--- src/rtl/jzjpcc_memory_pkg.sv ---
// jzjpcc MEM-stage shared types: rd source, funct3 width codes,
// MEM-stage FSM states and the MEM pipeline register bundle.
package jzjpcc_memory_pkg;

  typedef enum logic [1:0] {
    RD_SRC_ALU = 2'b00,
    RD_SRC_MEM = 2'b01
  } rd_source_t;

  localparam logic [2:0] F3_B  = 3'b000;
  localparam logic [2:0] F3_H  = 3'b001;
  localparam logic [2:0] F3_W  = 3'b010;
  localparam logic [2:0] F3_BU = 3'b100;
  localparam logic [2:0] F3_HU = 3'b101;

  typedef enum logic {
    IDLE   = 1'b0,
    ACCESS = 1'b1
  } mem_state_t;

  // rd_src is kept raw so reserved codes 1x survive (treated as ALU)
  typedef struct packed {
    logic        valid;
    logic [31:0] alu;
    logic [4:0]  rd_addr;
    logic [1:0]  rd_src;
    logic        rd_we;
    logic        mem_read;
    logic        mem_write;
    logic [2:0]  funct3;
    logic [31:0] wdata;
    logic [3:0]  mask;
  } mem_reg_t;

endpackage

--- src/rtl/jzjpcc_load_extract.sv ---
// Load data extraction: picks byte/half/word from the read word by
// funct3 and addr[1:0]; ports rdata, funct3, byte_off in, result out.
module jzjpcc_load_extract
  import jzjpcc_memory_pkg::*;
(
  input  logic [31:0] rdata,
  input  logic [2:0]  funct3,
  input  logic [1:0]  byte_off,
  output logic [31:0] result
);

  logic [7:0]  b;
  logic [15:0] h;

  always_comb begin
    b      = rdata[8*byte_off +: 8];
    h      = byte_off[1] ? rdata[31:16] : rdata[15:0];
    result = rdata;
    case (funct3)
      F3_B:    result = {{24{b[7]}}, b};
      F3_BU:   result = {24'h0, b};
      F3_H:    result = {{16{h[15]}}, h};
      F3_HU:   result = {16'h0, h};
      F3_W:    result = rdata;
      default: result = rdata;
    endcase
  end

endmodule

--- src/rtl/jzjpcc_memory_stage.sv ---
// jzjpcc MEM stage: registers execute outputs, runs the dmem req/ack
// handshake with timeout, extracts loads, forwards, drives WB register.
module jzjpcc_memory_stage
  import jzjpcc_memory_pkg::*;
#(
  parameter int unsigned MAX_WAIT = 255
) (
  input  logic        clock,
  input  logic        reset,
  input  logic        ex_valid,
  input  logic [31:0] ex_aluResult,
  input  logic [4:0]  ex_rdAddr,
  input  logic [1:0]  ex_rdSource,
  input  logic        ex_rdWriteEnable,
  input  logic        ex_memRead,
  input  logic        ex_memWrite,
  input  logic [2:0]  ex_funct3,
  input  logic [31:0] ex_memWriteData,
  input  logic [3:0]  ex_memByteMask,
  output logic        stall,
  output logic        dmem_req,
  output logic        dmem_we,
  output logic [29:0] dmem_addr,
  output logic [31:0] dmem_wdata,
  output logic [3:0]  dmem_byteMask,
  input  logic        dmem_ack,
  input  logic [31:0] dmem_rdata,
  output logic        fwd_valid,
  output logic [4:0]  fwd_rdAddr,
  output logic [31:0] fwd_rdData,
  output logic [4:0]  wb_rdAddr,
  output logic        wb_rdWriteEnable,
  output logic [31:0] wb_rdData,
  output logic        memFault
);

  localparam int unsigned CW =
    (MAX_WAIT > 0) ? $clog2(MAX_WAIT + 1) : 1;

  mem_reg_t    mem_q, mem_d;
  logic [CW-1:0] wait_q, wait_d;
  logic        fault_q, fault_d;
  logic        wb_we_q, wb_we_d;
  logic [4:0]  wb_addr_q, wb_addr_d;
  logic [31:0] wb_data_q, wb_data_d;

  mem_state_t  state;
  logic        mem_op, misal, bad_op;
  logic        timeout, to_fault;
  logic [31:0] load_data;

  jzjpcc_load_extract u_extract (
    .rdata    (dmem_rdata),
    .funct3   (mem_q.funct3),
    .byte_off (mem_q.alu[1:0]),
    .result   (load_data)
  );

  always_comb begin
    mem_op  = mem_q.valid & (mem_q.mem_read | mem_q.mem_write);
    // half codes end in 01, word and reserved codes have bit 1 set
    misal   = ((mem_q.funct3[1:0] == 2'b01) & mem_q.alu[0])
            | (mem_q.funct3[1] & (mem_q.alu[1:0] != 2'b00));
    bad_op  = mem_op & misal;
    state   = (mem_op & !misal) ? ACCESS : IDLE;
    timeout = (MAX_WAIT != 0) && (wait_q == CW'(MAX_WAIT));
    // an ack in the expiry cycle still completes the access
    to_fault = (state == ACCESS) & timeout & !dmem_ack;
    stall    = (state == ACCESS) & !dmem_ack & !timeout;
  end

  assign dmem_req      = (state == ACCESS) & !timeout;
  assign dmem_we       = dmem_req & mem_q.mem_write;
  assign dmem_addr     = mem_q.alu[31:2];
  assign dmem_wdata    = mem_q.wdata;
  assign dmem_byteMask = mem_q.mem_write ? mem_q.mask : 4'hF;

  assign fwd_valid  = mem_q.valid & mem_q.rd_we
                    & (mem_q.rd_src != RD_SRC_MEM)
                    & (mem_q.rd_addr != 5'd0);
  assign fwd_rdAddr = mem_q.rd_addr;
  assign fwd_rdData = mem_q.alu;

  always_comb begin
    mem_d = mem_q;
    if (!stall) begin
      mem_d.valid     = ex_valid;
      mem_d.alu       = ex_aluResult;
      mem_d.rd_addr   = ex_rdAddr;
      mem_d.rd_src    = ex_rdSource;
      mem_d.rd_we     = ex_rdWriteEnable;
      mem_d.mem_read  = ex_memRead;
      mem_d.mem_write = ex_memWrite;
      mem_d.funct3    = ex_funct3;
      mem_d.wdata     = ex_memWriteData;
      mem_d.mask      = ex_memByteMask;
    end

    wait_d = '0;
    if ((MAX_WAIT != 0) && (state == ACCESS)
        && !dmem_ack && !timeout)
      wait_d = wait_q + CW'(1);

    fault_d = fault_q | bad_op | to_fault;

    wb_we_d = mem_q.valid & mem_q.rd_we
            & (mem_q.rd_addr != 5'd0)
            & !stall & !mem_q.mem_write
            & !bad_op & !to_fault;
    wb_addr_d = mem_q.rd_addr;
    wb_data_d = (mem_q.rd_src == RD_SRC_MEM) ? load_data
                                             : mem_q.alu;
  end

  always_ff @(posedge clock) begin
    if (reset) begin
      mem_q.valid <= 1'b0;
      wait_q      <= '0;
      fault_q     <= 1'b0;
      wb_we_q     <= 1'b0;
    end else begin
      mem_q   <= mem_d;
      wait_q  <= wait_d;
      fault_q <= fault_d;
      wb_we_q <= wb_we_d;
    end
  end

  always_ff @(posedge clock) begin
    wb_addr_q <= wb_addr_d;
    wb_data_q <= wb_data_d;
  end

  assign wb_rdAddr        = wb_addr_q;
  assign wb_rdWriteEnable = wb_we_q;
  assign wb_rdData        = wb_data_q;
  assign memFault         = fault_q;

endmodule

--- config.mk ---
export PLATFORM = asap7
export DESIGN_NAME = jzjpcc_memory_stage
export DESIGN_NICKNAME = d
export VERILOG_FILES = /design/src/rtl/jzjpcc_memory_pkg.sv /design/src/rtl/jzjpcc_load_extract.sv /design/src/rtl/jzjpcc_memory_stage.sv
export SDC_FILE = /design/constraint.sdc
export NUM_CORES = 1
export LEC_CHECK = 0
export BUFFER_PORTS_ARGS = -buffer_cell BUFx3_ASAP7_75t_R
export CAP_MARGIN = 20
export CORE_UTILIZATION = 40
export CORNER = WC
export DETAILED_ROUTE_END_ITERATION = 8
export PLACE_DENSITY = 0.73
export REMOVE_ABC_BUFFERS = 1
export SYNTH_ARGS = -nofsm -noshare
export SYNTH_HDL_FRONTEND = slang
export SYNTH_SLANG_ARGS = --single-unit
--- constraint.sdc ---
# times in ps, capacitances in fF
create_clock -name clock -period 1050 [get_ports clock]
set_clock_uncertainty 5 [all_clocks]
set_input_delay 52.5 -clock clock [delete_from_list [all_inputs] [get_ports clock]]
set_output_delay 52.5 -clock clock [all_outputs]
set_load 0.5 [all_outputs]
---- Word-level counts from Yosys, hierarchy flattened ----
Cells that the tools add are included.
storage, ports and cells
  flip-flop bits (word level) ............. 129
  output and inout bits ................... 146
  word-level logic and storage cells ...... 69
operators by class
  $add $sub $neg .......................... 1
  equality and inequality tests ........... 7
  shift-type cells ........................ 1
  mux-type cells .......................... 5
  bitwise logic cells ..................... 26
  reduce and logical (&&, ||, !) cells .... 14
operator list
  cell                                            number
  case mux 32 bit (4 select lines)                1
  2-to-1 mux 32 bit                               1
  indexed part select 32 x 6 -> 8 bit             1
  AND 1 bit                                       19
  2-to-1 mux 16 bit                               1
  adder 8 x 1 -> 8 bit (second input constant)    1
  == test 8 bit (second input constant)           1
  logical NOT 1 bit                               7
  == test 3 bit (second input constant)           2
  nonzero test 5 bit                              1
  == test 2 x 1 -> 1 bit (second input constant)  2
  2-to-1 mux 4 bit                                1
  bitwise OR 1 bit                                4
  == test 3 x 1 -> 1 bit (second input constant)  1
  logical NOT 3 bit                               1
  inverter 1 bit                                  3
  logical AND 1 bit                               2
  != test 2 x 1 -> 1 bit (second input constant)  1
  AND reduction 2 bit                             1
  nonzero test 2 bit                              1
  OR reduction 2 bit                              1
  2-to-1 mux 1 bit                                1

---- Logic depth before layout (Yosys ltp) ----
Gate-level depths: netlist (run 1).
  word-level depth ........................ 13
  gate-level depth with buffers ........... 7

---- Cells and area by module ----
Synthesis (run 1) repeated with hierarchy kept, for this count alone.
second synthesis, totals
  cell total of the unflattened synthesis .. 744
  area, all modules ....................... 95.382 um2
by module, submodules not included
  module               instances  cells an instance  area an instance (um2)
  jzjpcc_memory_stage  1          654                85.001
  jzjpcc_load_extract  1          90                 10.381

---- Worst setup path before layout (run 1) ----
No wires, ideal clock.
  path type ............................... register to register
  from .................................... register wait_q[0]
  to ...................................... register mem_q[37] in the netlist's numbering
  library setup time ...................... 28.2 ps
  arrival ................................. 449.3 ps
  slack ................................... 567.5 ps
  stages on the path, launching flop included .. 8
  clock period less this slack ............ 482.5 ps
  cell sequence ........................... DFFHQNx1 > OR4x1 > OR5x1 > AO21x1 > BUFx3 > BUFx3 > NAND2x1 > OA21x2
between the ends
  longest elaborated chain between the ends .. 5
RTL lines
  element                               RTL line                    RTL
  start, declared                       jzjpcc_memory_stage.sv:41   logic [CW-1:0] wait_q, wait_d;
  start signal, assigned                jzjpcc_memory_stage.sv:123  wait_q <= wait_d;
  == test 8 bit                         jzjpcc_memory_stage.sv:66   timeout = (MAX_WAIT != 0) && (wait_q == CW'(MAX_WAIT));
  logical NOT 1 bit                     jzjpcc_memory_stage.sv:69   stall = (state == ACCESS) & !dmem_ack & !timeout;
  AND 1 bit                             jzjpcc_memory_stage.sv:69
  inverter 1 bit (no source line)       n/a
  AND reduction 2 bit (no source line)  n/a
  end signal, assigned                  jzjpcc_memory_stage.sv:122  mem_q <= mem_d;
  end, declared                         jzjpcc_memory_stage.sv:40   mem_reg_t mem_q, mem_d;
No other way between the ends.
A chain may end at the register's enable or synchronous reset.

---- Worst setup path after layout (run 1) ----
  from .................................... register wait_q[0]
  to ...................................... register mem_q (netlist bit fwd_rdData[4])
Same word-level chain as after synthesis.

==> results of run 1 <==
routing by layer:
metal  GRT usage  vias to the layer above
M7             0                        -
M6             0                        0
M5        0.0282                        0
M4        0.0561                      107
M3         0.175                      465
M2         0.197                     3528
M1             -                     2853
Yosys cell counts, drive strengths merged:
| library cell | count | area (um^2) |
|---|---|---|
| AND2 | 37 | 3.24 |
| AND3 | 25 | 2.19 |
| AND5 | 2 | 0.233 |
| AO21 | 25 | 2.19 |
| AO22 | 11 | 1.44 |
| AO222 | 4 | 0.700 |
| AO32 | 1 | 0.117 |
| AOI211 | 2 | 0.350 |
| AOI22 | 1 | 0.146 |
| BUF | 131 | 10.3 |
| DFFHQN | 129 | 37.6 |
| INV | 119 | 5.21 |
| NAND2 | 92 | 8.05 |
| NOR2 | 3 | 0.262 |
| NOR3 | 1 | 0.160 |
| OA21 | 91 | 9.29 |
| OA211 | 3 | 0.350 |
| OA22 | 8 | 1.17 |
| OAI21 | 4 | 0.467 |
| OR2 | 2 | 0.175 |
| OR3 | 21 | 1.84 |
| OR4 | 1 | 0.102 |
| OR5 | 1 | 0.117 |
| XOR2 | 2 | 0.321 |
kinds of logic (layout without fill, tap and decap cells):
logic type             after synthesis  in the layout
XOR/XNOR                             2              2
flip-flops                         129            129
AO/OA/AOI/OAI                      150            150
buffers and inverters              250            610
AND/OR/NAND/NOR                    185            185
worst max path at each step:
stage	endpoint	cells after the start
finish	fwd_rdData[4]	6
CTS	fwd_rdData[18]	5
detailed placement	fwd_rdData[19]	5
global placement	fwd_rdData[19]	5
floorplan	dmem_wdata[0]	4
global route	fwd_rdData[20]	5
where the power goes:
part / total (W) / leakage, nW / switching [W] / internal, W
Sequential: 0.000142 / 408 / 0.00000850 / 0.000133
Combinational: 0.0000888 / 964 / 0.0000319 / 0.0000559
Clock: 0.000119 / 103 / 0.0000428 / 0.0000759
worst max-delay path, stage by stage, from the launching register on:
cell	delay (ps)
DFFHQNx1	102
OR4x1	86
OR5x1	100
AO21x2	128
BUFx5	128
NAND2x1	42
OA21x2	39
timing repair:
item / 4_1_cts / 5_1_grt
endpoints found under the hold margin: 112 / 0
hold buffers: 196 / 0
endpoints found under the setup margin: 0 / 0
flip-flops by register name, summed over array words and instances (netlist names), 5 cells and up:
register / flops
wait_q: 8
fwd_rdAddr: 5
mem_q: 13
wb_rdAddr: 5
fwd_rdData: 32
wb_rdData: 32
dmem_wdata: 32
final cells by class:
cell class | count | area, um^2
fillers | 1042 | 91.8
flip-flops and latches | 129 | 37.6
repair buffers | 462 | 37.6
multi-input cells | 337 | 32.9
inverters | 119 | 5.21
clock buffers | 27 | 4.99
well taps | 108 | 3.15
clock inverters | 2 | 0.146
metrics by stage:
stage                     total power (W)  setup TNS, ps  utilization  area (um^2)  hold slack, ps
after global placement           0.000223              0        0.479          102            70.9
after detailed placement         0.000224              0        0.479          102            70.4
after floorplan                  0.000189         -19156            -         75.7            40.5
after CTS                        0.000351              0        0.570          122            4.73
final                            0.000349              0        0.570          122            8.98
after global routing             0.000360              0        0.570          122            1.54
==> flow_metrics.py, run 1 <==
metrics = {
    "synthesis": {
        "ys_types": 26,
        "synth_compound_area_frac": 0.188,
        "seq_area_frac_synth": 0.437,
        "synth_area_um2": 86.1,
        "syn-mean-instance-area_um2": 0.120,
        "synth-simple-area-share": 0.190,
        "synth_seq_cells": 129,
        "synthAdderAreaFrac": 0,
        "syn_inst": 716,
        "ys_warn_count": 1,
        "synth_comb_area_leader": "simple AND/OR/NAND/NOR gates",
        "synth_xor_area_frac": 0.00373,
    },
    "drt": {
        "final_antenna_net_count": 0,
        "wl_m3_um": 931,
        "viasPerCell": 5.87,
        "wl_per_cell_um": 1.77,
        "vias": 6953,
        "dr_wl_m4_um": 284,
        "top_layer": "M5",
        "drt_iter0_drc": 111,
        "route.detailed.drc": 0,
        "wirelength_um": 2090,
        "wl_m2_um": 787,
        "firstDrtPassIters": 3,
    },
    "worst_setup_path": {
        "worstSetupPathType": "reg -> reg",
        "crit_fanout": 68,
        "cp-end-kind": "flop",
        "startpoint": "wait_q[0]",
        "required_ps": 1140,
        "worstRegToRegCells": 6,
        "critPathLaunchType": "flop",
        "arrival_ps": 792,
        "worstReg2RegStart": "wait_q[0]",
        "rr_endpoint": "fwd_rdData[4]",
        "reg2reg_slack_ps": 349,
    },
    "status": {
        "status": "finished, final reports clean",
    },
    "place": {
        "placedCellCount": 959,
        "pre_cts_ws_ps": 360,
        "place.gp.congestion": 0.560,
        "hpwl_um": 1480,
        "io_buffers": 262,
    },
    "sta": {
        "fin_crit_sh": 0.668,
        "fin_ws_ps": 349,
        "period_needed_ps": 701,
        "rsz0062_at_grt": "no",
        "hold_viol_final": 0,
        "fmax_mhz": 1430,
        "relSlewSlack": 0.179,
        "slew_violations": 0,
        "setup_violations": 0,
        "tightestPinTransition_ps": 263,
    },
    "clock_tree": {
        "cts-htree-levels": 4,
        "cts_root_buf": "BUFx4",
        "cts_tree": "built",
        "cts_sinks": 129,
        "numCtsBuffers": 17,
        "cts_buffer_depth": 2,
        "post_cts_resized": 0,
        "cts_setup_buffers": 0,
        "insertion_delay_ps": 120,
        "clkSlewWorstSetupHoldPaths_ps": 20,
    },
    "hold_path": {
        "worstHoldPathType": "in -> reg",
        "hold_start": "dmem_rdata[6]",
        "holdPathEnd": "wb_rdData[6]",
        "whs_path_depth": 3,
    },
    "flow_run": {
        "cap_violations": 0,
    },
    "die": {
        "die_area_um2": 278,
        "dieWidth_um": 16.7,
        "io-pin-count": 263,
        "placementRows": 54,
        "coreArea_um2": 213,
        "initial_core_util": 0.403,
        "die_height_um": 16.7,
    },
    "layout": {
        "final_cell_mix": "BUFx3, BUFx2, DFFHQNx1, INVx1, NAND2x1",
        "final_net_count": 1183,
        "antenna_cells": 0,
        "finalNonFillerCells": 1184,
        "drive_above_1_share": 0.594,
        "syn2layout_area_growth_pct": 41.3,
        "final_common_cell": "BUFx3",
    },
    "grt": {
        "grtUsageTotal": 0.0926,
        "grt-ovfl-total": 0,
        "grt_start_max_net_pins": 69,
        "grt_pass1_wl_um": 3340,
        "grt_pass1_vias": 7013,
    },
    "power_and_ir_drop": {
        "ir_worst_vdd_uv": 975,
        "total_leakage_power_nw": 1470,
        "power_density_mw_per_mm2": 2870,
    },
}
(Power assumes the default switching activity.)
==> run 2, diff against run 1 <==
Settings changed: PLACE_DENSITY 0.73 to 0.75.
Clock period 1050 ps to 630 ps, I/O delays scaled along.
==> flow_metrics.py, run 2 (synthesis results as in run 1) <==
metrics = {
    "place": {
        "place.gp.congestion": 0.578,
        "placedCellCount": 964,
        "hpwl_um": 1510,
        "io_buffers": 262,
    },
    "clock_tree": {
        "cts_root_buf": "BUFx4",
        "clkSlewWorstSetupHoldPaths_ps": 22,
        "insertion_delay_ps": 122,
        "cts_sinks": 129,
        "numCtsBuffers": 17,
        "post_cts_resized": 0,
        "cts-htree-levels": 4,
        "cts_buffer_depth": 2,
        "cts_tree": "built",
    },
    "sta": {
        "slew_violations": 0,
        "relSlewSlack": 0.217,
        "setup_violations": 0,
        "rsz0062_at_grt": "no",
        "fin_crit_sh": 0.948,
        "hold_slack_ps": 6.11,
        "fmax_mhz": 1670,
        "period_needed_ps": 597,
        "hold_viol_final": 0,
        "tightestPinTransition_ps": 251,
    },
    "worst_setup_path": {
        "worstRegToRegCells": 7,
        "rr_endpoint": "fwd_rdData[28]",
        "crit_fanout": 5,
        "required_ps": 594,
        "cp_slowest_cell": "DFFHQNx1",
        "crit_buf_inv": 2,
        "path_cells": "OR4x1, OR5x1, OA211x2, NAND2x1, INVx1, BUFx3",
        "crit_path_max_incr_delay_ps": 103,
        "reg2reg_slack_ps": 37,
        "cp-end-kind": "primary output",
        "critPathLaunchType": "flop",
        "cp_top_family": "simple AND/OR/NAND/NOR gates",
        "worstReg2RegStart": "wait_q[0]",
        "arrival_ps": 561,
        "worstSetupPathType": "reg -> out",
    },
    "power_and_ir_drop": {
        "power_density_mw_per_mm2": 4780,
        "total_leakage_power_nw": 1610,
        "ir_worst_vdd_uv": 1820,
    },
    "die": {
        "io-pin-count": 263,
        "initial_core_util": 0.403,
        "die_area_um2": 278,
        "die_height_um": 16.7,
        "placementRows": 54,
        "coreArea_um2": 213,
        "dieWidth_um": 16.7,
    },
    "flow_run": {
        "cap_violations": 0,
    },
    "grt": {
        "grt_pass1_wl_um": 3460,
        "grt_pass1_vias": 7094,
        "grtUsageTotal": 0.0981,
        "grt_start_max_net_pins": 62,
        "grt-ovfl-total": 0,
    },
    "drt": {
        "firstDrtPassIters": 4,
        "final_antenna_net_count": 0,
        "wl_m2_um": 833,
        "wl_m3_um": 1130,
        "viasPerCell": 5.83,
        "route.detailed.drc": 0,
        "drt_iter0_drc": 130,
        "wl_per_cell_um": 1.80,
        "vias": 7632,
        "wirelength_um": 2360,
        "dr_wl_m4_um": 311,
    },
    "hold_path": {
        "holdPathEnd": "wb_rdData[23]",
        "hold_start": "dmem_rdata[23]",
        "whs_path_depth": 4,
        "worstHoldPathType": "in -> reg",
    },
    "layout": {
        "final_cell_mix": "BUFx2, BUFx3, DFFHQNx1, INVx1, NAND2x1",
        "syn2layout_area_growth_pct": 52.5,
        "drive_above_1_share": 0.636,
        "finalNonFillerCells": 1308,
        "final_net_count": 1304,
        "final_common_cell": "BUFx2",
        "antenna_cells": 0,
    },
    "status": {
        "status": "finished, final reports clean",
    },
}
## run 2: cell types whose count changed in the layout (fill, tap and decap cells not counted)
cell,change
BUFx24,+1
BUFx3,+1
BUFx10,+2
BUFx2,+121
INVx5,+2
INVx3,-1
BUFx4f,-2
## run 2: timing repair
| item | 4_1_cts | 5_1_grt |
|---|---|---|
| setup buffers | 0 | 0 |
| hold buffers | 201 | 111 |
| endpoints found under the setup margin | 0 | 0 |
| hold endpoints to repair | 122 | 49 |
## run 2: how the worst max path moves through the flow
| stage | startpoint | to | slack (ps) | cells past startpoint |
|---|---|---|---|---|
| final | wait_q[0] | dmem_we | 33 | 6 |
| after global routing | wait_q[0] | dmem_we | 10 | 6 |
| after CTS | wait_q[0] | dmem_we | 41 | 6 |
| after detailed placement | wait_q[0] | dmem_wdata[1] | 73 | 6 |
| after global placement | wait_q[0] | fwd_rdAddr[0] | 83 | 6 |
| after floorplan | fwd_rdData[1] | dmem_wdata[0] | -656 | 4 |
## run 2: stage by stage
stage / cell area [um^2] / util / setup slack [ps] / power, W / TNS, ps
after floorplan: 75.7 / - / -656 / 0.000315 / -53176
after global placement: 103 / 0.481 / 82.6 / 0.000372 / 0
after detailed placement: 103 / 0.481 / 73.2 / 0.000373 / 0
after CTS: 123 / 0.577 / 40.8 / 0.000616 / 0
after global routing: 131 / 0.615 / 10.2 / 0.000645 / 0
final: 131 / 0.615 / 32.7 / 0.000627 / 0
## run 2: final cells by class
class	instances	area [um^2]
clock inverters	3	0.277
clock buffers	29	5.67
well taps	108	3.15
inverters	119	5.21
flip-flops and latches	129	37.6
multi-input cells	337	32.9
fillers	1035	82.1
repair buffers	583	46.4
## run 2: power breakdown
group	internal [W]	switching [W]	total [W]
clock network	0.000147	0.0000764	0.000224
logic	0.000106	0.0000598	0.000167
registers	0.000221	0.0000142	0.000236
## run 2: worst register-to-register path, delay by kind of cell, from the launching register on
family | cells | stage delay, ps
simple gates | 3 | 251
compound gates | 2 | 93
flops | 1 | 103
buf+inv | 2 | 121
## run 2: metal layers
| metal | share of wire | up-vias | GRT usage |
|---|---|---|---|
| M5 | 0.036 | 0 | 0.0302 |
| M3 | 0.48 | 544 | 0.190 |
| M1 | - | 3098 | - |
| M7 | 0 | - | 0 |
| M6 | 0 | 0 | 0 |
| M4 | 0.13 | 123 | 0.0544 |
| M2 | 0.35 | 3867 | 0.206 |
==> run 3, diff against run 2 <==
Settings changed: CTS_CLUSTER_SIZE from default to 20, GPL_TIMING_DRIVEN from default to 0, PLACE_DENSITY 0.75 to 0.73.
Clock period 630 ps to 640 ps, I/O delays scaled along.
==> flow_metrics.py, run 3 (synthesis results as in run 1) <==
metrics = {
    "status": {
        "status": "finished, final reports clean",
    },
    "flow_run": {
        "cap_violations": 0,
    },
    "grt": {
        "grt_use_m2": 0.197,
        "grt-ovfl-total": 0,
        "m3_usage": 0.174,
        "grtUsageTotal": 0.0937,
        "grt_pass1_wl_um": 3340,
        "use_m4": 0.0524,
        "top_usage_layer": "M2",
        "grt_pass1_vias": 6923,
        "grt_start_max_net_pins": 30,
    },
    "worst_setup_path": {
        "arrival_ps": 686,
        "critPathLaunchType": "flop",
        "crit_fanout": 17,
        "reg2reg_slack_ps": 49,
        "worstSetupPathType": "reg -> reg",
        "cp-end-kind": "flop",
        "required_ps": 735,
    },
    "die": {
        "coreArea_um2": 213,
        "io-pin-count": 263,
        "initial_core_util": 0.403,
        "dieWidth_um": 16.7,
        "die_area_um2": 278,
        "die_height_um": 16.7,
        "placementRows": 54,
    },
    "layout": {
        "final_cell_mix": "BUFx2, BUFx3, DFFHQNx1, INVx1, NAND2x1",
        "final_common_cell": "BUFx2",
        "syn2layout_area_growth_pct": 54.9,
        "drive_above_1_share": 0.638,
        "antenna_cells": 0,
        "fillers": 1004,
        "final_net_count": 1310,
        "fin_area_um2": 133,
    },
    "sta": {
        "slew_violations": 0,
        "tns_ps": 0,
        "fmax_mhz": 1690,
        "relSlewSlack": 0.359,
        "tightestPinTransition_ps": 205,
        "period_needed_ps": 591,
        "fin_crit_sh": 0.923,
        "rsz0062_at_grt": "no",
        "hold_viol_final": 0,
        "setup_violations": 0,
        "hold_slack_ps": 3.26,
        "fin_ws_ps": 49.5,
    },
    "clock_tree": {
        "post_cts_resized": 0,
        "clkSlewWorstSetupHoldPaths_ps": 21,
        "cts_sinks": 129,
        "cts_buffer_depth": 2,
        "cts_tree": "built",
        "cts_root_buf": "BUFx4",
        "insertion_delay_ps": 122,
        "cts-htree-levels": 4,
        "numCtsBuffers": 17,
    },
    "drt": {
        "wl_m3_um": 1040,
        "dr_wl_m4_um": 296,
        "final_antenna_net_count": 0,
        "wirelength_um": 2260,
        "wl_per_cell_um": 1.72,
        "vias": 7564,
        "firstDrtPassIters": 4,
        "wl_m2_um": 834,
        "viasPerCell": 5.76,
        "route.detailed.drc": 0,
        "drt_iter0_drc": 164,
    },
    "place": {
        "io_buffers": 262,
        "hpwl_um": 1500,
        "pre_cts_ws_ps": 14.3,
        "postPlaceCellArea_um2": 104,
        "place.gp.congestion": 0.566,
    },
    "hold_path": {
        "worstHoldPathType": "in -> reg",
    },
    "power_and_ir_drop": {
        "ir_worst_vdd_uv": 1910,
        "power_density_mw_per_mm2": 4640,
        "power_w": 0.000619,
        "total_leakage_power_nw": 1650,
    },
}
[run 3: worst paths after layout]
kind                  from             end  cells after the start
max              wait_q[0]  fwd_rdData[24]                      9
min          dmem_rdata[7]    wb_rdData[7]                      4
max reg2reg      wait_q[0]  fwd_rdData[24]                      9
min reg2reg  fwd_rdAddr[1]    wb_rdAddr[1]                      1
[run 3: critical path, stage by stage, from the launching register on]
cell	delay (ps)
DFFHQNx1	102
OR4x1	86
OR5x1	101
AO21x2	51
BUFx10	42
BUFx6f	41
BUFx12	50
NAND2x1	22
OA21x2	36
BUFx2	25
[run 3: power by group]
group / switching (W) / internal (W) / leakage (nW) / total, W
Sequential: 0.0000139 / 0.000218 / 408 / 0.000232
Clock: 0.0000759 / 0.000144 / 120 / 0.000220
Combinational: 0.0000576 / 0.000107 / 1120 / 0.000166
Total: 0.000147 / 0.000470 / 1650 / 0.000619
[run 3: per-layer routing]
layer | share of wire | vias up
M7 | 0 | -
M6 | 0 | 0
M5 | 0.042 | 0
M4 | 0.13 | 118
M3 | 0.46 | 511
M2 | 0.37 | 3825
M1 | - | 3110
[run 3: area by class of cell]
class / count / area, um^2 / share of cell area
clock buffers: 28 / 5.61 / 0.0421
clock inverters: 4 / 0.321 / 0.00241
inverters: 119 / 5.22 / 0.0392
multi-input cells: 337 / 32.9 / 0.247
flip-flops and latches: 129 / 37.6 / 0.282
well taps: 108 / 3.15 / 0.0236
repair buffers: 589 / 48.4 / 0.363
[run 3: per-stage QoR]
step	utilization	std cells
2_1_floorplan	-	585
3_3_place_gp	0.477	955
3_5_place_dp	0.488	965
4_1_cts	0.584	1198
5_1_grt	0.625	1314
6_report	0.625	1314
[run 3: timing repair]
item                       in CTS  in global routing
hold endpoints to repair      120                 59
hold buffers                  201                113
setup endpoints to repair       0                 12
setup buffers                   0                  1
